<file path="src/rtl/adder_rr_scheduler_if.sv">
// Requester and result channel bundle for the shared-adder scheduler.
// The master side is the client/sink population; the slave side is the scheduler.
interface adder_rr_scheduler_if #(
  parameter int unsigned N = 16,
  parameter int unsigned R = 4
);
  localparam int unsigned IDW = $clog2(R);

  logic [R-1:0]   req_valid;
  logic [R-1:0]   req_ready;
  logic [R*N-1:0] req_a;
  logic [R*N-1:0] req_b;
  logic           res_valid;
  logic           res_ready;
  logic [N-1:0]   res_sum;
  logic           res_cout;
  logic [IDW-1:0] res_id;
  logic [15:0]    busy_cnt;

  modport master (
    output req_valid, req_a, req_b, res_ready,
    input  req_ready, res_valid, res_sum, res_cout, res_id, busy_cnt
  );

  modport slave (
    input  req_valid, req_a, req_b, res_ready,
    output req_ready, res_valid, res_sum, res_cout, res_id, busy_cnt
  );
endinterface

</file>
<file path="src/rtl/adder_rr_scheduler.sv">
// Round-robin scheduler sharing one Kogge-Stone adder among R requesters,
// with a one-deep registered result stage on a valid/ready channel.
module adder_rr_scheduler #(
  parameter int unsigned N = 16,
  parameter int unsigned R = 4
) (
  input  logic                 clk,
  input  logic                 rst_n,
  adder_rr_scheduler_if.slave  bus
);
  localparam int unsigned IDW = $clog2(R);
  localparam int unsigned CW  = 16;
  localparam int unsigned LVL = $clog2(N);

  typedef enum logic {ST_EMPTY = 1'b0, ST_FULL = 1'b1} state_t;

  state_t         r_state;
  state_t         w_state_nxt;
  logic [IDW-1:0] r_ptr;
  logic [IDW-1:0] r_id;
  logic [N-1:0]   r_sum;
  logic           r_cout;
  logic [CW-1:0]  r_busy;

  logic [IDW-1:0] w_scan;
  logic [IDW-1:0] w_gnt_idx;
  logic [IDW-1:0] w_sel;
  logic [IDW-1:0] w_ptr_nxt;
  logic           w_found;
  logic           w_accept_en;
  logic           w_fire;
  logic [N-1:0]   w_req_a [R];
  logic [N-1:0]   w_req_b [R];
  logic [N-1:0]   w_op_a;
  logic [N-1:0]   w_op_b;
  logic [N-1:0]   w_sum;
  logic           w_cout;
  logic [N-1:0]   w_g [LVL+1];
  logic [N-1:0]   w_p [LVL];

  for (genvar g = 0; g < R; g++) begin : g_unpack
    assign w_req_a[g] = bus.req_a[g*N +: N];
    assign w_req_b[g] = bus.req_b[g*N +: N];
  end

  assign w_accept_en = (r_state == ST_EMPTY) | bus.res_ready;

  // Circular search for the first valid requester starting at r_ptr.
  always_comb begin : arb
    w_found   = 1'b0;
    w_gnt_idx = r_ptr;
    w_scan    = r_ptr;
    for (int k = 0; k < int'(R); k++) begin
      w_scan = IDW'((int'(r_ptr) + k) % int'(R));
      if (!w_found && bus.req_valid[w_scan]) begin
        w_found   = 1'b1;
        w_gnt_idx = w_scan;
      end
    end
  end

  assign w_fire        = w_found & w_accept_en;
  assign bus.req_ready = (rst_n && w_fire) ? (R'(1) << w_gnt_idx) : '0;
  assign w_sel         = w_found ? w_gnt_idx : r_ptr;
  assign w_op_a        = w_req_a[w_sel];
  assign w_op_b        = w_req_b[w_sel];
  assign w_ptr_nxt     = (w_gnt_idx == IDW'(R - 1)) ? '0 : w_gnt_idx + 1'b1;

  // Kogge-Stone prefix adder: log2(N) generate/propagate combine levels.
  assign w_g[0] = w_op_a & w_op_b;
  assign w_p[0] = w_op_a ^ w_op_b;
  for (genvar s = 0; s < LVL; s++) begin : g_ks
    assign w_g[s+1] = w_g[s] | (w_p[s] & (w_g[s] << (1 << s)));
    if (s + 1 < LVL) begin : g_prop
      assign w_p[s+1] = w_p[s] & (w_p[s] << (1 << s));
    end
  end
  assign w_sum  = w_p[0] ^ {w_g[LVL][N-2:0], 1'b0};
  assign w_cout = w_g[LVL][N-1];

  always_comb begin : fsm_nxt
    w_state_nxt = r_state;
    case (r_state)
      ST_EMPTY: if (w_fire) w_state_nxt = ST_FULL;
      ST_FULL: begin
        if (w_fire)             w_state_nxt = ST_FULL;
        else if (bus.res_ready) w_state_nxt = ST_EMPTY;
      end
      default: w_state_nxt = ST_EMPTY;
    endcase
  end

  always_ff @(posedge clk) begin : regs
    if (!rst_n) begin
      r_state <= ST_EMPTY;
      r_ptr   <= '0;
      r_id    <= '0;
      r_sum   <= '0;
      r_cout  <= 1'b0;
      r_busy  <= '0;
    end else begin
      r_state <= w_state_nxt;
      if (w_fire) begin
        r_sum  <= w_sum;
        r_cout <= w_cout;
        r_id   <= w_gnt_idx;
        r_ptr  <= w_ptr_nxt;
      end
      // Stall monitor saturates rather than wrapping.
      if ((r_state == ST_FULL) && !bus.res_ready && (r_busy != '1)) begin
        r_busy <= r_busy + 1'b1;
      end
    end
  end

  assign bus.res_valid = (r_state == ST_FULL);
  assign bus.res_sum   = r_sum;
  assign bus.res_cout  = r_cout;
  assign bus.res_id    = r_id;
  assign bus.busy_cnt  = r_busy;
endmodule
</file>
<file path="src/flat_wrapper.sv">
// flat-port wrapper written by rule: the top's interface ports become plain ports
module adder_rr_scheduler_flat 
#(
  parameter int unsigned N = 16,
  parameter int unsigned R = 4
)
  (clk, rst_n, bus_req_valid, bus_req_a, bus_req_b, bus_res_ready, bus_req_ready, bus_res_valid, bus_res_sum, bus_res_cout, bus_res_id, bus_busy_cnt);
  adder_rr_scheduler_if #(.N(N), .R(R)) bus_i ();
  input  logic clk;
  input  logic rst_n;
  input wire logic [$bits(bus_i.req_valid)-1:0] bus_req_valid;
  input wire logic [$bits(bus_i.req_a)-1:0] bus_req_a;
  input wire logic [$bits(bus_i.req_b)-1:0] bus_req_b;
  input wire logic [$bits(bus_i.res_ready)-1:0] bus_res_ready;
  output wire logic [$bits(bus_i.req_ready)-1:0] bus_req_ready;
  output wire logic [$bits(bus_i.res_valid)-1:0] bus_res_valid;
  output wire logic [$bits(bus_i.res_sum)-1:0] bus_res_sum;
  output wire logic [$bits(bus_i.res_cout)-1:0] bus_res_cout;
  output wire logic [$bits(bus_i.res_id)-1:0] bus_res_id;
  output wire logic [$bits(bus_i.busy_cnt)-1:0] bus_busy_cnt;
  assign bus_i.req_valid = bus_req_valid;
  assign bus_i.req_a = bus_req_a;
  assign bus_i.req_b = bus_req_b;
  assign bus_i.res_ready = bus_res_ready;
  assign bus_req_ready = bus_i.req_ready;
  assign bus_res_valid = bus_i.res_valid;
  assign bus_res_sum = bus_i.res_sum;
  assign bus_res_cout = bus_i.res_cout;
  assign bus_res_id = bus_i.res_id;
  assign bus_busy_cnt = bus_i.busy_cnt;
  adder_rr_scheduler #(.N(N), .R(R)) u_core (.clk(clk), .rst_n(rst_n), .bus(bus_i));
endmodule
</file>
<file path="config.mk">
export PLATFORM = asap7
export DESIGN_NAME = adder_rr_scheduler_flat
export DESIGN_NICKNAME = d
export VERILOG_FILES = /design/src/rtl/adder_rr_scheduler_if.sv /design/src/rtl/adder_rr_scheduler.sv /design/src/flat_wrapper.sv
export SDC_FILE = /design/constraint.sdc
export NUM_CORES = 1
export LEC_CHECK = 0
export ABC_AREA = 1
export BUFFER_PORTS_ARGS = -buffer_cell BUFx2_ASAP7_75t_R
export CORE_MARGIN = 2
export CORE_UTILIZATION = 55
export CORNER = WC
export DETAILED_ROUTE_END_ITERATION = 12
export HOLD_SLACK_MARGIN = 2.0
export PLACE_DENSITY = 0.83
export SLEW_MARGIN = 20
export SYNTH_ARGS = -nofsm -noshare
export SYNTH_HDL_FRONTEND = slang
export SYNTH_SLANG_ARGS = --single-unit
</file>
<file path="constraint.sdc">
# times in ps, capacitances in fF
create_clock -name clk -period 1110 [get_ports clk]
set_input_delay 222 -clock clk [delete_from_list [all_inputs] [get_ports clk]]
set_output_delay 222 -clock clk [all_outputs]
set_load 2 [all_outputs]
</file>
**After elaboration in Yosys (flattened, before gate mapping)**

Index checks and enable logic that the tools add are counted.
Widths: inputs -> output; s select.

- Output and inout port bits: 40
- Flip-flop bits (word level): 38
- Word-level logic and storage cells: 75
- Input bits: 135

- Shift operators: 1
- Reductions and logical operators: 10
- Bitwise gates (word level): 18
- Magnitude comparators: 5
- Multiplexer cells: 28
- Add/sub/neg operators: 5
- Equal/unequal tests: 2

Operator list:

| operator | count |
|---|---|
| $and 16x16->16 | 8 |
| $bmux 16 s2 | 2 |
| $mux 16 | 4 |
| $or 16x16->16 | 4 |
| $xor 16x16->16 | 2 |
| $add 16x1->16 const B | 1 |
| $ne 16x16->1 const B | 1 |
| $lt 2x3->1 const B | 4 |
| $mux 1 | 11 |
| $mux 2 | 5 |
| $bmux 1 s2 | 4 |
| $logic_and 1x1->1 | 6 |
| $add 2x1->2 const B | 2 |
| $add 2x2->2 const B | 2 |
| $logic_not 1->1 | 4 |
| $mux 4 | 1 |
| $shl 1x2->4 const A | 1 |
| $ge 3x3->1 const B | 1 |
| $not 2->3 | 1 |
| $eq 2x2->1 const B | 1 |
| $pmux 1 s2 | 1 |
| $and 1x1->1 | 1 |
| $not 1->1 | 1 |
| $or 1x1->1 | 1 |

**Logic depth before layout (Yosys ltp)**

Gate-level depths: netlist of the first run.

- Depth in word-level cells: 27
- Gate-level depth with buffers: 24

**Worst setup path after synthesis of the first run**

Ideal clock, no wire load.

- Kind: in2reg
- Start: in bus_req_valid[1]
- End: reg u_core.r_sum[14], in the netlist u_core.bus.res_sum[14]
- Data required time: 1080.0 ps
- Library setup time: 30.0 ps
- Arrival time: 854.6 ps
- Cell stages on the path: 21
- Slack: 225.3 ps
- Path through: NAND2x1 > AOI21x1 > NOR2x2 > NAND3x2 > NOR2x2 > AND2x2 > AOI21x1 > BUFx6f > BUFx4f > AOI21x1 > AOI21x1 > NOR2x1 > FAx1 > INVx1 > OAI21x1 > NOR2x1 > OAI21x1 > NOR2x1 > NOR2x1 > AOI21x1 > AOI21x1

- Longest elaborated chain between the ends: 26
- Elaborated cells on any way between the ends: 44
- Classes of those cells: mux (22); bitwise (16); reduce/logical (6)

Ends and longest elaborated chain:

| what | line | RTL |
|---|---|---|
| start, declared | flat_wrapper.sv:11 | `input wire logic [$bits(bus_i.req_valid)-1:0] bus_req_valid;` |
| $bmux 1 s2 | adder_rr_scheduler.sv:55 | `if (!w_found && bus.req_valid[w_scan]) begin` |
| $mux 1 (implied by the code) | adder_rr_scheduler.sv:55 |  |
| $mux 1 | adder_rr_scheduler.sv:55 |  |
| $logic_not 1->1 | adder_rr_scheduler.sv:55 |  |
| $logic_and 1x1->1 | adder_rr_scheduler.sv:55 |  |
| $mux 1 | adder_rr_scheduler.sv:55 |  |
| $logic_not 1->1 | adder_rr_scheduler.sv:55 |  |
| $logic_and 1x1->1 | adder_rr_scheduler.sv:55 |  |
| [10 not listed] | - |  |
| $and 16x16->16 (on tied branches) | adder_rr_scheduler.sv:73, adder_rr_scheduler.sv:75 |  |
| $or 16x16->16 or $and 16x16->16 (tied branches) | adder_rr_scheduler.sv:73 | `assign w_g[s+1] = w_g[s] \| (w_p[s] & (w_g[s] << (1 << s)));` |
| $and 16x16->16 or $or 16x16->16 (tied branches) | adder_rr_scheduler.sv:73 |  |
| $or 16x16->16 or $and 16x16->16 (tied branches) | adder_rr_scheduler.sv:73 |  |
| $and 16x16->16 or $or 16x16->16 (tied branches) | adder_rr_scheduler.sv:73 |  |
| $or 16x16->16 or $and 16x16->16 (tied branches) | adder_rr_scheduler.sv:73 |  |
| $or 16x16->16 | adder_rr_scheduler.sv:73 |  |
| $xor 16x16->16 | adder_rr_scheduler.sv:78 | `assign w_sum = w_p[0] ^ {w_g[LVL][N-2:0], 1'b0};` |
| end signal, assigned | adder_rr_scheduler.sv:104 | `r_sum <= w_sum;` |
| end, declared | adder_rr_scheduler.sv:21 | `logic [N-1:0] r_sum;` |

Parallel ways exist; a longest one is shown, timed or not. The select of a mux whose other input is x is not followed.
A chain may end at the register's enable or synchronous reset.

**Final worst setup path of the first run**

- Start: reg u_core.r_ptr[0]
- End: out bus_req_ready[0]

- Longest elaborated chain between the ends: 15
- Elaborated cells on any way between the ends: 28
- Classes of those cells: add/sub (3); shift (1); mux (16); bitwise (1); reduce/logical (7)

Ends and longest elaborated chain:

| what | line | RTL |
|---|---|---|
| start, declared | adder_rr_scheduler.sv:19 | `logic [IDW-1:0] r_ptr;` |
| start signal, assigned | adder_rr_scheduler.sv:107 | `r_ptr <= w_ptr_nxt;` |
| branches (longest 14 deep; another with $add 2x1->2) | - |  |
| $mux 4 * | adder_rr_scheduler.sv:63 | `assign bus.req_ready = (rst_n && w_fire) ? (R'(1) << w_gnt_idx) : '0;` |
| end, declared | flat_wrapper.sv:15 | `output wire logic [$bits(bus_i.req_ready)-1:0] bus_req_ready;` |

Mark *: on every way between the ends. The select of a mux whose other input is x is not followed.

==> impl_results.md, run 1 <==
* Outcome: complete, no violations
* Vias in the first global route at 6297
* Initial DRC count at 124
* WP data arrival at 776 ps
* Grt total ovfl at 0
* Synth Net Count at 899
* Synth warn at 1
* Filler cells at 876
* Seq/Total Area, Yosys at 0.133
* Largest net degree at the start of global routing at 60
* Row count at 45
* Hold depth at 1
* Synth-to-layout area growth at 16.8%
* Max-cap violations at 0
* Register-to-register setup slack at 120 ps
* Max-slew headroom at 0.319
* Fraction of layout cells with a size suffix above 1 at 0.312
* TritonRoute pass-1 iters at 4
* Die ar. at 267 µm²
* Worst Clk Skew at 5.91 ps
* Crit path time final at 998 ps
* Core Area at 149 µm²
* Routed WL per cell at 1.96 µm
* Launch point of the worst reg-to-reg path: u_core.r_ptr[0]$_SDFFE_PN0P_
* Hold slack at 79.5 ps
* Global Route Usage Sum at 0.0887
* Die X at 16.3 µm
* DRT Wirelength at 1980 µm
* Root buffer cell: BUFx4
* Max Slew Vio Count at 0
* Final HPWL DP at 1720 µm
* Post-CTS Setup Bufs at 0
* Place WS at 95.7 ps
* Initial Util at 0.561
* Syn Area/Cell at 0.110 µm²
* Die Y at 16.3 µm
* Worst Hold Endpoint: u_core.bus.res_sum[1]$_SDFFE_PN0P_
* Antenna Violating Nets Remaining at 0
* Min-delay src: u_core.bus.res_sum[1]$_SDFFE_PN0P_
* Fmax at 1000 MHz
* Critical path peak fanout at 14
* Unrepaired setup endpoints after global routing: false
* Synth Instances at 763
* PortBufs at 174
* Reg-to-Reg End: u_core.bus.res_sum[14]$_SDFFE_PN0P_
* Vias/cell at 6.84
* Cell Area, Synth at 83.6 µm²
* H-tree levels at 2
* Hold-fix buffers, CTS at 0
* Nets at 1054
* Clk buf depth at 2
* CTS Sinks at 38
* I/O Pins at 175
* N_diodes at 0
* Worst Setup SP: u_core.r_ptr[0]$_SDFFE_PN0P_
* Clock slew at reported path FFs at 34 ps
* Min setup slack post-route at 112 ps
* Hold crit path type: flip-flop to flip-flop
* R2r worst-path depth at 21
* Remaining routing DRC violations at 0
* Worst skew pair latency at 81 ps
* Fin crit share at 0.899
* Setup TNS at 0 ps
* First-pass GRT wire length at 3110 µm
* Measured slew at the worst slew-check pin at 218 ps
* CP startpoint kind: flip-flop
* Hold Vio Cnt, Final at 0
* Cts repair resizes at 0
* CTS tree: done
* Library cells used by synthesis at 30
* Setup violations, final at 0
* GPL Wtd Cong at 0.584
* Synth Register Bits at 38
* Vias at 6902
* CP Capture Type: output port
* CP required at 888 ps
* WS Path Type: flip-flop to output port
* Num CTS Buffers at 5
[worst max-delay path, stage by stage (launching register included)]
cell and delay (ps):
DFFHQNx1 160, INVx4 60, NAND2x1 33, AOI21x1 32, NOR2x2 44, NAND3x2 43, NOR2x2 40, AND2x2 44
AOI21x1 62, BUFx2 64, NOR2x1 35, AND3x1 37, BUFx2 35
[cell families (layout without fill, tap and decap cells)]
group                      count (synthesis)  in the layout  synth area share
xor gates and xnor gates                  32             32            0.0619
and+or+nand+nor                          269            269             0.335
DFF                                       38             38             0.133
AOI/OAI and AO/OA                        264            264             0.359
buffers and inverters                    159            315             0.109
adders and majority gates                  1              1           0.00244
[how the worst max path moves through the flow]
stage	endpoint	slack (ps)	depth (start not counted)
5_1_grt	u_core.bus.res_sum[14]$_SDFFE_PN0P_	73	21
3_3_place_gp	u_core.bus.res_sum[14]$_SDFFE_PN0P_	109	21
6_report	bus_req_ready[0]	112	12
4_1_cts	bus_req_ready[2]	80	12
3_5_place_dp	u_core.bus.res_sum[14]$_SDFFE_PN0P_	96	21
2_1_floorplan	u_core.bus.res_sum[14]$_SDFFE_PN0P_	225	21
[state kept, by name, indices dropped and copies added, names as in the netlist]
signal,flops
u_core.bus.busy_cnt,16
u_core.bus.res_cout,1
u_core.bus.res_id,2
u_core.bus.res_sum,16
u_core.bus.res_valid,1
u_core.r_ptr,2
[final cells by class]
class	count	area, µm²	area share
inverter	116	5.12	0.0524
clock buffer	7	0.919	0.00941
multi-input combinational	566	63.4	0.649
timing repair buffer	191	14.4	0.148
tap	90	2.62	0.0269
clock inverter	1	0.0729	0.000747
sequential	38	11.1	0.114
[metal layers]
metal / up-vias / track usage / wire length [µm] / part of all wire
M7: - / 0 / 0 / 0
M6: 0 / 0 / 0 / 0
M5: 0 / 0.0341 / 130 / 0.066
M4: 93 / 0.0433 / 283 / 0.14
M3: 455 / 0.157 / 842 / 0.43
M2: 3578 / 0.201 / 725 / 0.37
M1: 2776 / - / - / -
[placed cells by master (no fill, tap or decap), drive strengths merged, types with 24 or more instances in the layout]
master,n
XOR2,24
AOI21,114
DFFHQN,38
BUF,198
INV,117
NOR3,47
OA21,28
NAND2,99
NOR2,81
OAI21,92
[synth_stat cells]
| cell type | instances | area share |
|---|---|---|
| OA211x2 | 2 | 0.0028 |
| OA21x2 | 28 | 0.034 |
| OR2x2 | 2 | 0.0021 |
| AO21x1 | 21 | 0.022 |
| XNOR2x2 | 5 | 0.0096 |
| OR3x1 | 2 | 0.0021 |
| OAI22x1 | 1 | 0.0017 |
| AOI21x1 | 114 | 0.16 |
| NOR2x2 | 4 | 0.0070 |
| BUFx6f | 8 | 0.014 |
| NOR2x1 | 77 | 0.081 |
| OAI21x1 | 92 | 0.13 |
| BUFx4f | 4 | 0.0056 |
| INVx4 | 1 | 0.0010 |
| XNOR2x1 | 3 | 0.0063 |
| DFFHQNx1 | 38 | 0.13 |
| NAND2x1 | 95 | 0.099 |
| FAx1 | 1 | 0.0024 |
| NAND3x2 | 1 | 0.0035 |
| NAND2x2 | 4 | 0.0070 |
| AND2x2 | 17 | 0.018 |
| NOR3x1 | 47 | 0.090 |
| AOI22x1 | 5 | 0.0087 |
| BUFx2 | 25 | 0.022 |
| NAND3x1 | 5 | 0.0096 |
| BUFx3 | 6 | 0.0063 |
| AOI211x1 | 1 | 0.0021 |
| INVx1 | 115 | 0.060 |
| XOR2x2 | 24 | 0.046 |
| AND3x1 | 15 | 0.016 |
[metrics by stage]
stage | instance area (µm²) | utilization | instances
after floorplan | 83.6 | - | 763
after global routing | 97.6 | 0.655 | 1009
after global placement | 96.4 | 0.647 | 999
after CTS | 97.4 | 0.654 | 1007
after detailed placement | 96.4 | 0.647 | 999
final | 97.6 | 0.655 | 1009
Power of run 1 is not shown: default switching activity piles up to over one toggle a cycle in this logic, so the estimate is an artifact.
==> run 2, diff against run 1 <==
--- a/config.mk
+++ b/config.mk
@@ -5,14 +5,14 @@
 export SDC_FILE = /design/constraint.sdc
 export NUM_CORES = 1
 export LEC_CHECK = 0
-export ABC_AREA = 1
 export BUFFER_PORTS_ARGS = -buffer_cell BUFx2_ASAP7_75t_R
 export CORE_MARGIN = 2
-export CORE_UTILIZATION = 55
+export CORE_UTILIZATION = 47
 export CORNER = WC
+export CTS_BUF_LIST = BUFx16f_ASAP7_75t_R
 export DETAILED_ROUTE_END_ITERATION = 12
 export HOLD_SLACK_MARGIN = 2.0
-export PLACE_DENSITY = 0.83
+export PLACE_DENSITY = 0.79
 export SLEW_MARGIN = 20
 export SYNTH_ARGS = -nofsm -noshare
 export SYNTH_HDL_FRONTEND = slang
==> constraint.sdc (replaced) <==
# times in ps, capacitances in fF
create_clock -name clk -period 810 [get_ports clk]
set_input_delay 162 -clock clk [delete_from_list [all_inputs] [get_ports clk]]
set_output_delay 162 -clock clk [all_outputs]
set_load 2 [all_outputs]
==> run 2 against run 1 <==
  * Area after synthesis shrank 27%
  * Clock skew shrank 3.0 ps
  * Synthesized cell count shrank 30%
  * Wire length shrank 16%
  * Global-route usage shrank 0.79 points
  * Clock-buffer cell count shrank 1
  * Highest routed layer unchanged
  * Register-to-register slack lost 68 ps
  * Sequential share of layout area grew 2.9 points
  * Largest cell class unchanged
==> impl_results.md, run 2 <==
* Fin crit share at 0.936
* Root buffer cell: BUFx16f
* Setup violations, final at 0
* Outcome: complete, no violations
* CP startpoint kind: flip-flop
* Commonest cells after routing, fill and taps aside: BUFx2, AO21x1, AND2x2
* CTS tree: done
* Clk buf depth at 2
* Unrepaired setup endpoints after global routing: false
* Synth Register Bits at 38
* Hold crit path type: flip-flop to flip-flop
* Hold-fix buffers, CTS at 0
* Max-slew headroom at 0.393
* Measured slew at the worst slew-check pin at 194 ps
* Core Area at 126 µm²
* CP Capture Type: flip-flop
* Post-CTS Setup Bufs at 0
* Library cells used by synthesis at 45
* WP data arrival at 806 ps
* Crit path time final at 758 ps
* Main flop type after synthesis: DFFHQNx1
* Most common cell in the netlist: AO21x1
* Syn Area/Cell at 0.114 µm²
* Commonest non-fill, non-tap cell in the layout: BUFx2
* Synth top area share at 0.181
* Launch point of the worst reg-to-reg path: u_core.r_ptr[1]$_SDFFE_PN0P_
* Die Y at 15.4 µm
* Row count at 41
* Finished Core Util at 0.618
* Synth Instances at 537
* Fmax at 1320 MHz
* CP required at 859 ps
* PortBufs at 174
* Total chip power at 0.364 mW
* Num CTS Buffers at 5
* Cts repair resizes at 0
* Placed instance count at 784
* Filler cells at 705
* Routed WL per cell at 2.10 µm
* Die X at 15.4 µm
* N_diodes at 0
* CTS Sinks at 38
* Critical path peak fanout at 9
* Clock slew at reported path FFs at 15 ps
* Reg-to-Reg End: u_core.bus.res_sum[8]$_SDFFE_PN0P_
* Initial DRC count at 190
* Vias in the first global route at 5325
* Synth area leaders: DFFHQNx1, AO21x1, AND2x2
* Pwr per Cell Area at 4700 mW/mm²
* Cell Area, Synth at 61.2 µm²
* DRT Wirelength at 1660 µm
* Max-cap violations at 0
* Synth-to-layout area growth at 26.7%
* Async SR Flop Fraction at 0
* Nets at 845
* Vias/cell at 7.06
* Register-to-register setup slack at 52 ps
* I/O Pins at 175
* Worst Setup SP: u_core.r_ptr[1]$_SDFFE_PN0P_
* Antenna Violating Nets Remaining at 0
* Die ar. at 238 µm²
* First-pass GRT wire length at 2600 µm
* Worst Clk Skew at 2.87 ps
* Hold slack at 100 ps
* Initial Util at 0.488
* Synth Net Count at 673
* Vias at 5588
* Final HPWL DP at 1440 µm
* Pleak at 930 nW
* Seq/Total Area, Yosys at 0.181
* H-tree levels at 2
* Global Route Usage Sum at 0.0808
* End of the critical path: u_core.bus.res_sum[8]$_SDFFE_PN0P_
* Place WS at -0.288 ps
* Max Slew Vio Count at 0
* GPL Wtd Cong at 0.607
* Hold depth at 2
* Largest net degree at the start of global routing at 41
* Hold Vio Cnt, Final at 0
* R2r worst-path depth at 14
* Final cell count without fillers at 791
* WS Path Type: flip-flop to flip-flop
* TritonRoute pass-1 iters at 5
* Worst skew pair latency at 55 ps
* Peak supply drop at 1590 µV
* Grt total ovfl at 0
* Min setup slack post-route at 52.2 ps
* Post-synth top area cell: DFFHQNx1
* Synth warn at 1
* Most frequent cells after synthesis: AO21x1, AND2x2, INVx1
* Remaining routing DRC violations at 0
* Fraction of layout cells with a size suffix above 1 at 0.591
==> run 2: changes by cell type after synthesis, sizes merged, moves of 58 or more <==
cell and change:
AO21 +58, NOR2 -70, INV -72, OAI21 -86, AOI21 -108, NAND2 -88
==> run 2: cell families (layout without fill, tap and decap cells) <==
| kind of cell | count (synthesis) | in the layout | share of synthesized area |
|---|---|---|---|
| AOI/OAI and AO/OA | 200 | 200 | 0.369 |
| and+or+nand+nor | 161 | 161 | 0.239 |
| buffers and inverters | 95 | 267 | 0.103 |
| DFF | 38 | 38 | 0.181 |
| xor gates and xnor gates | 30 | 30 | 0.0788 |
| adders and majority gates | 13 | 13 | 0.0291 |
==> run 2: cell type report <==
class | count | area [µm²] | share of cell area
clock buffers | 6 | 1.92 | 0.0248
clock inverters | 1 | 0.0437 | 0.000564
inverters | 44 | 2.04 | 0.0263
multi-input cells | 404 | 44.0 | 0.567
flip-flops and latches | 38 | 11.1 | 0.143
well taps | 82 | 2.39 | 0.0308
repair buffers | 216 | 16.1 | 0.208
==> run 2: worst min-delay path by stage <==
stage	startpoint	end	slack, ps
floorplan	u_core.bus.res_sum[15]$_SDFFE_PN0P_	u_core.bus.res_sum[15]$_SDFFE_PN0P_	95
global placement	u_core.bus.res_sum[15]$_SDFFE_PN0P_	u_core.bus.res_sum[15]$_SDFFE_PN0P_	99
detailed placement	u_core.bus.res_sum[15]$_SDFFE_PN0P_	u_core.bus.res_sum[15]$_SDFFE_PN0P_	100
CTS	u_core.bus.res_sum[15]$_SDFFE_PN0P_	u_core.bus.res_sum[15]$_SDFFE_PN0P_	101
global route	u_core.bus.res_sum[15]$_SDFFE_PN0P_	u_core.bus.res_sum[15]$_SDFFE_PN0P_	108
finish	u_core.bus.res_sum[15]$_SDFFE_PN0P_	u_core.bus.res_sum[15]$_SDFFE_PN0P_	100
==> run 2: through the flow <==
step	instance area, µm²	TNS, ps
after detailed placement	75.6	-0.288
after global routing	77.6	0
final	77.6	0
after floorplan	61.6	-10.4
after global placement	75.6	0
after CTS	77.6	0
==> run 2: report_power, final <==
group	switching, mW	internal (mW)
Clock	0.0171	0.0399
Sequential	0.00347	0.0606
Combinational	0.107	0.135
Total	0.128	0.236
==> run 2: per-layer routing <==
layer  vias up  GRT usage  wire length, µm
M3         451      0.154              730
M6           0          0                0
M1        2236          -                -
M5           0     0.0356              121
M2        2789      0.162              567
M4         112     0.0449              242
M7           -          0                0
==> run 2: worst max-delay path: stages (launching register included) <==
cell,delay [ps]
DFFHQNx1,132
INVx2,45
AO22x1,49
AO222x2,81
AO21x1,40
OA22x2,43
AND2x4,32
FAx1,37
INVx1,21
MAJx2,41
MAJx2,47
AOI221x1,41
BUFx2,41
XNOR2x2,51
OA211x2,47
Note: power is estimated with default switching activity, not from simulation.
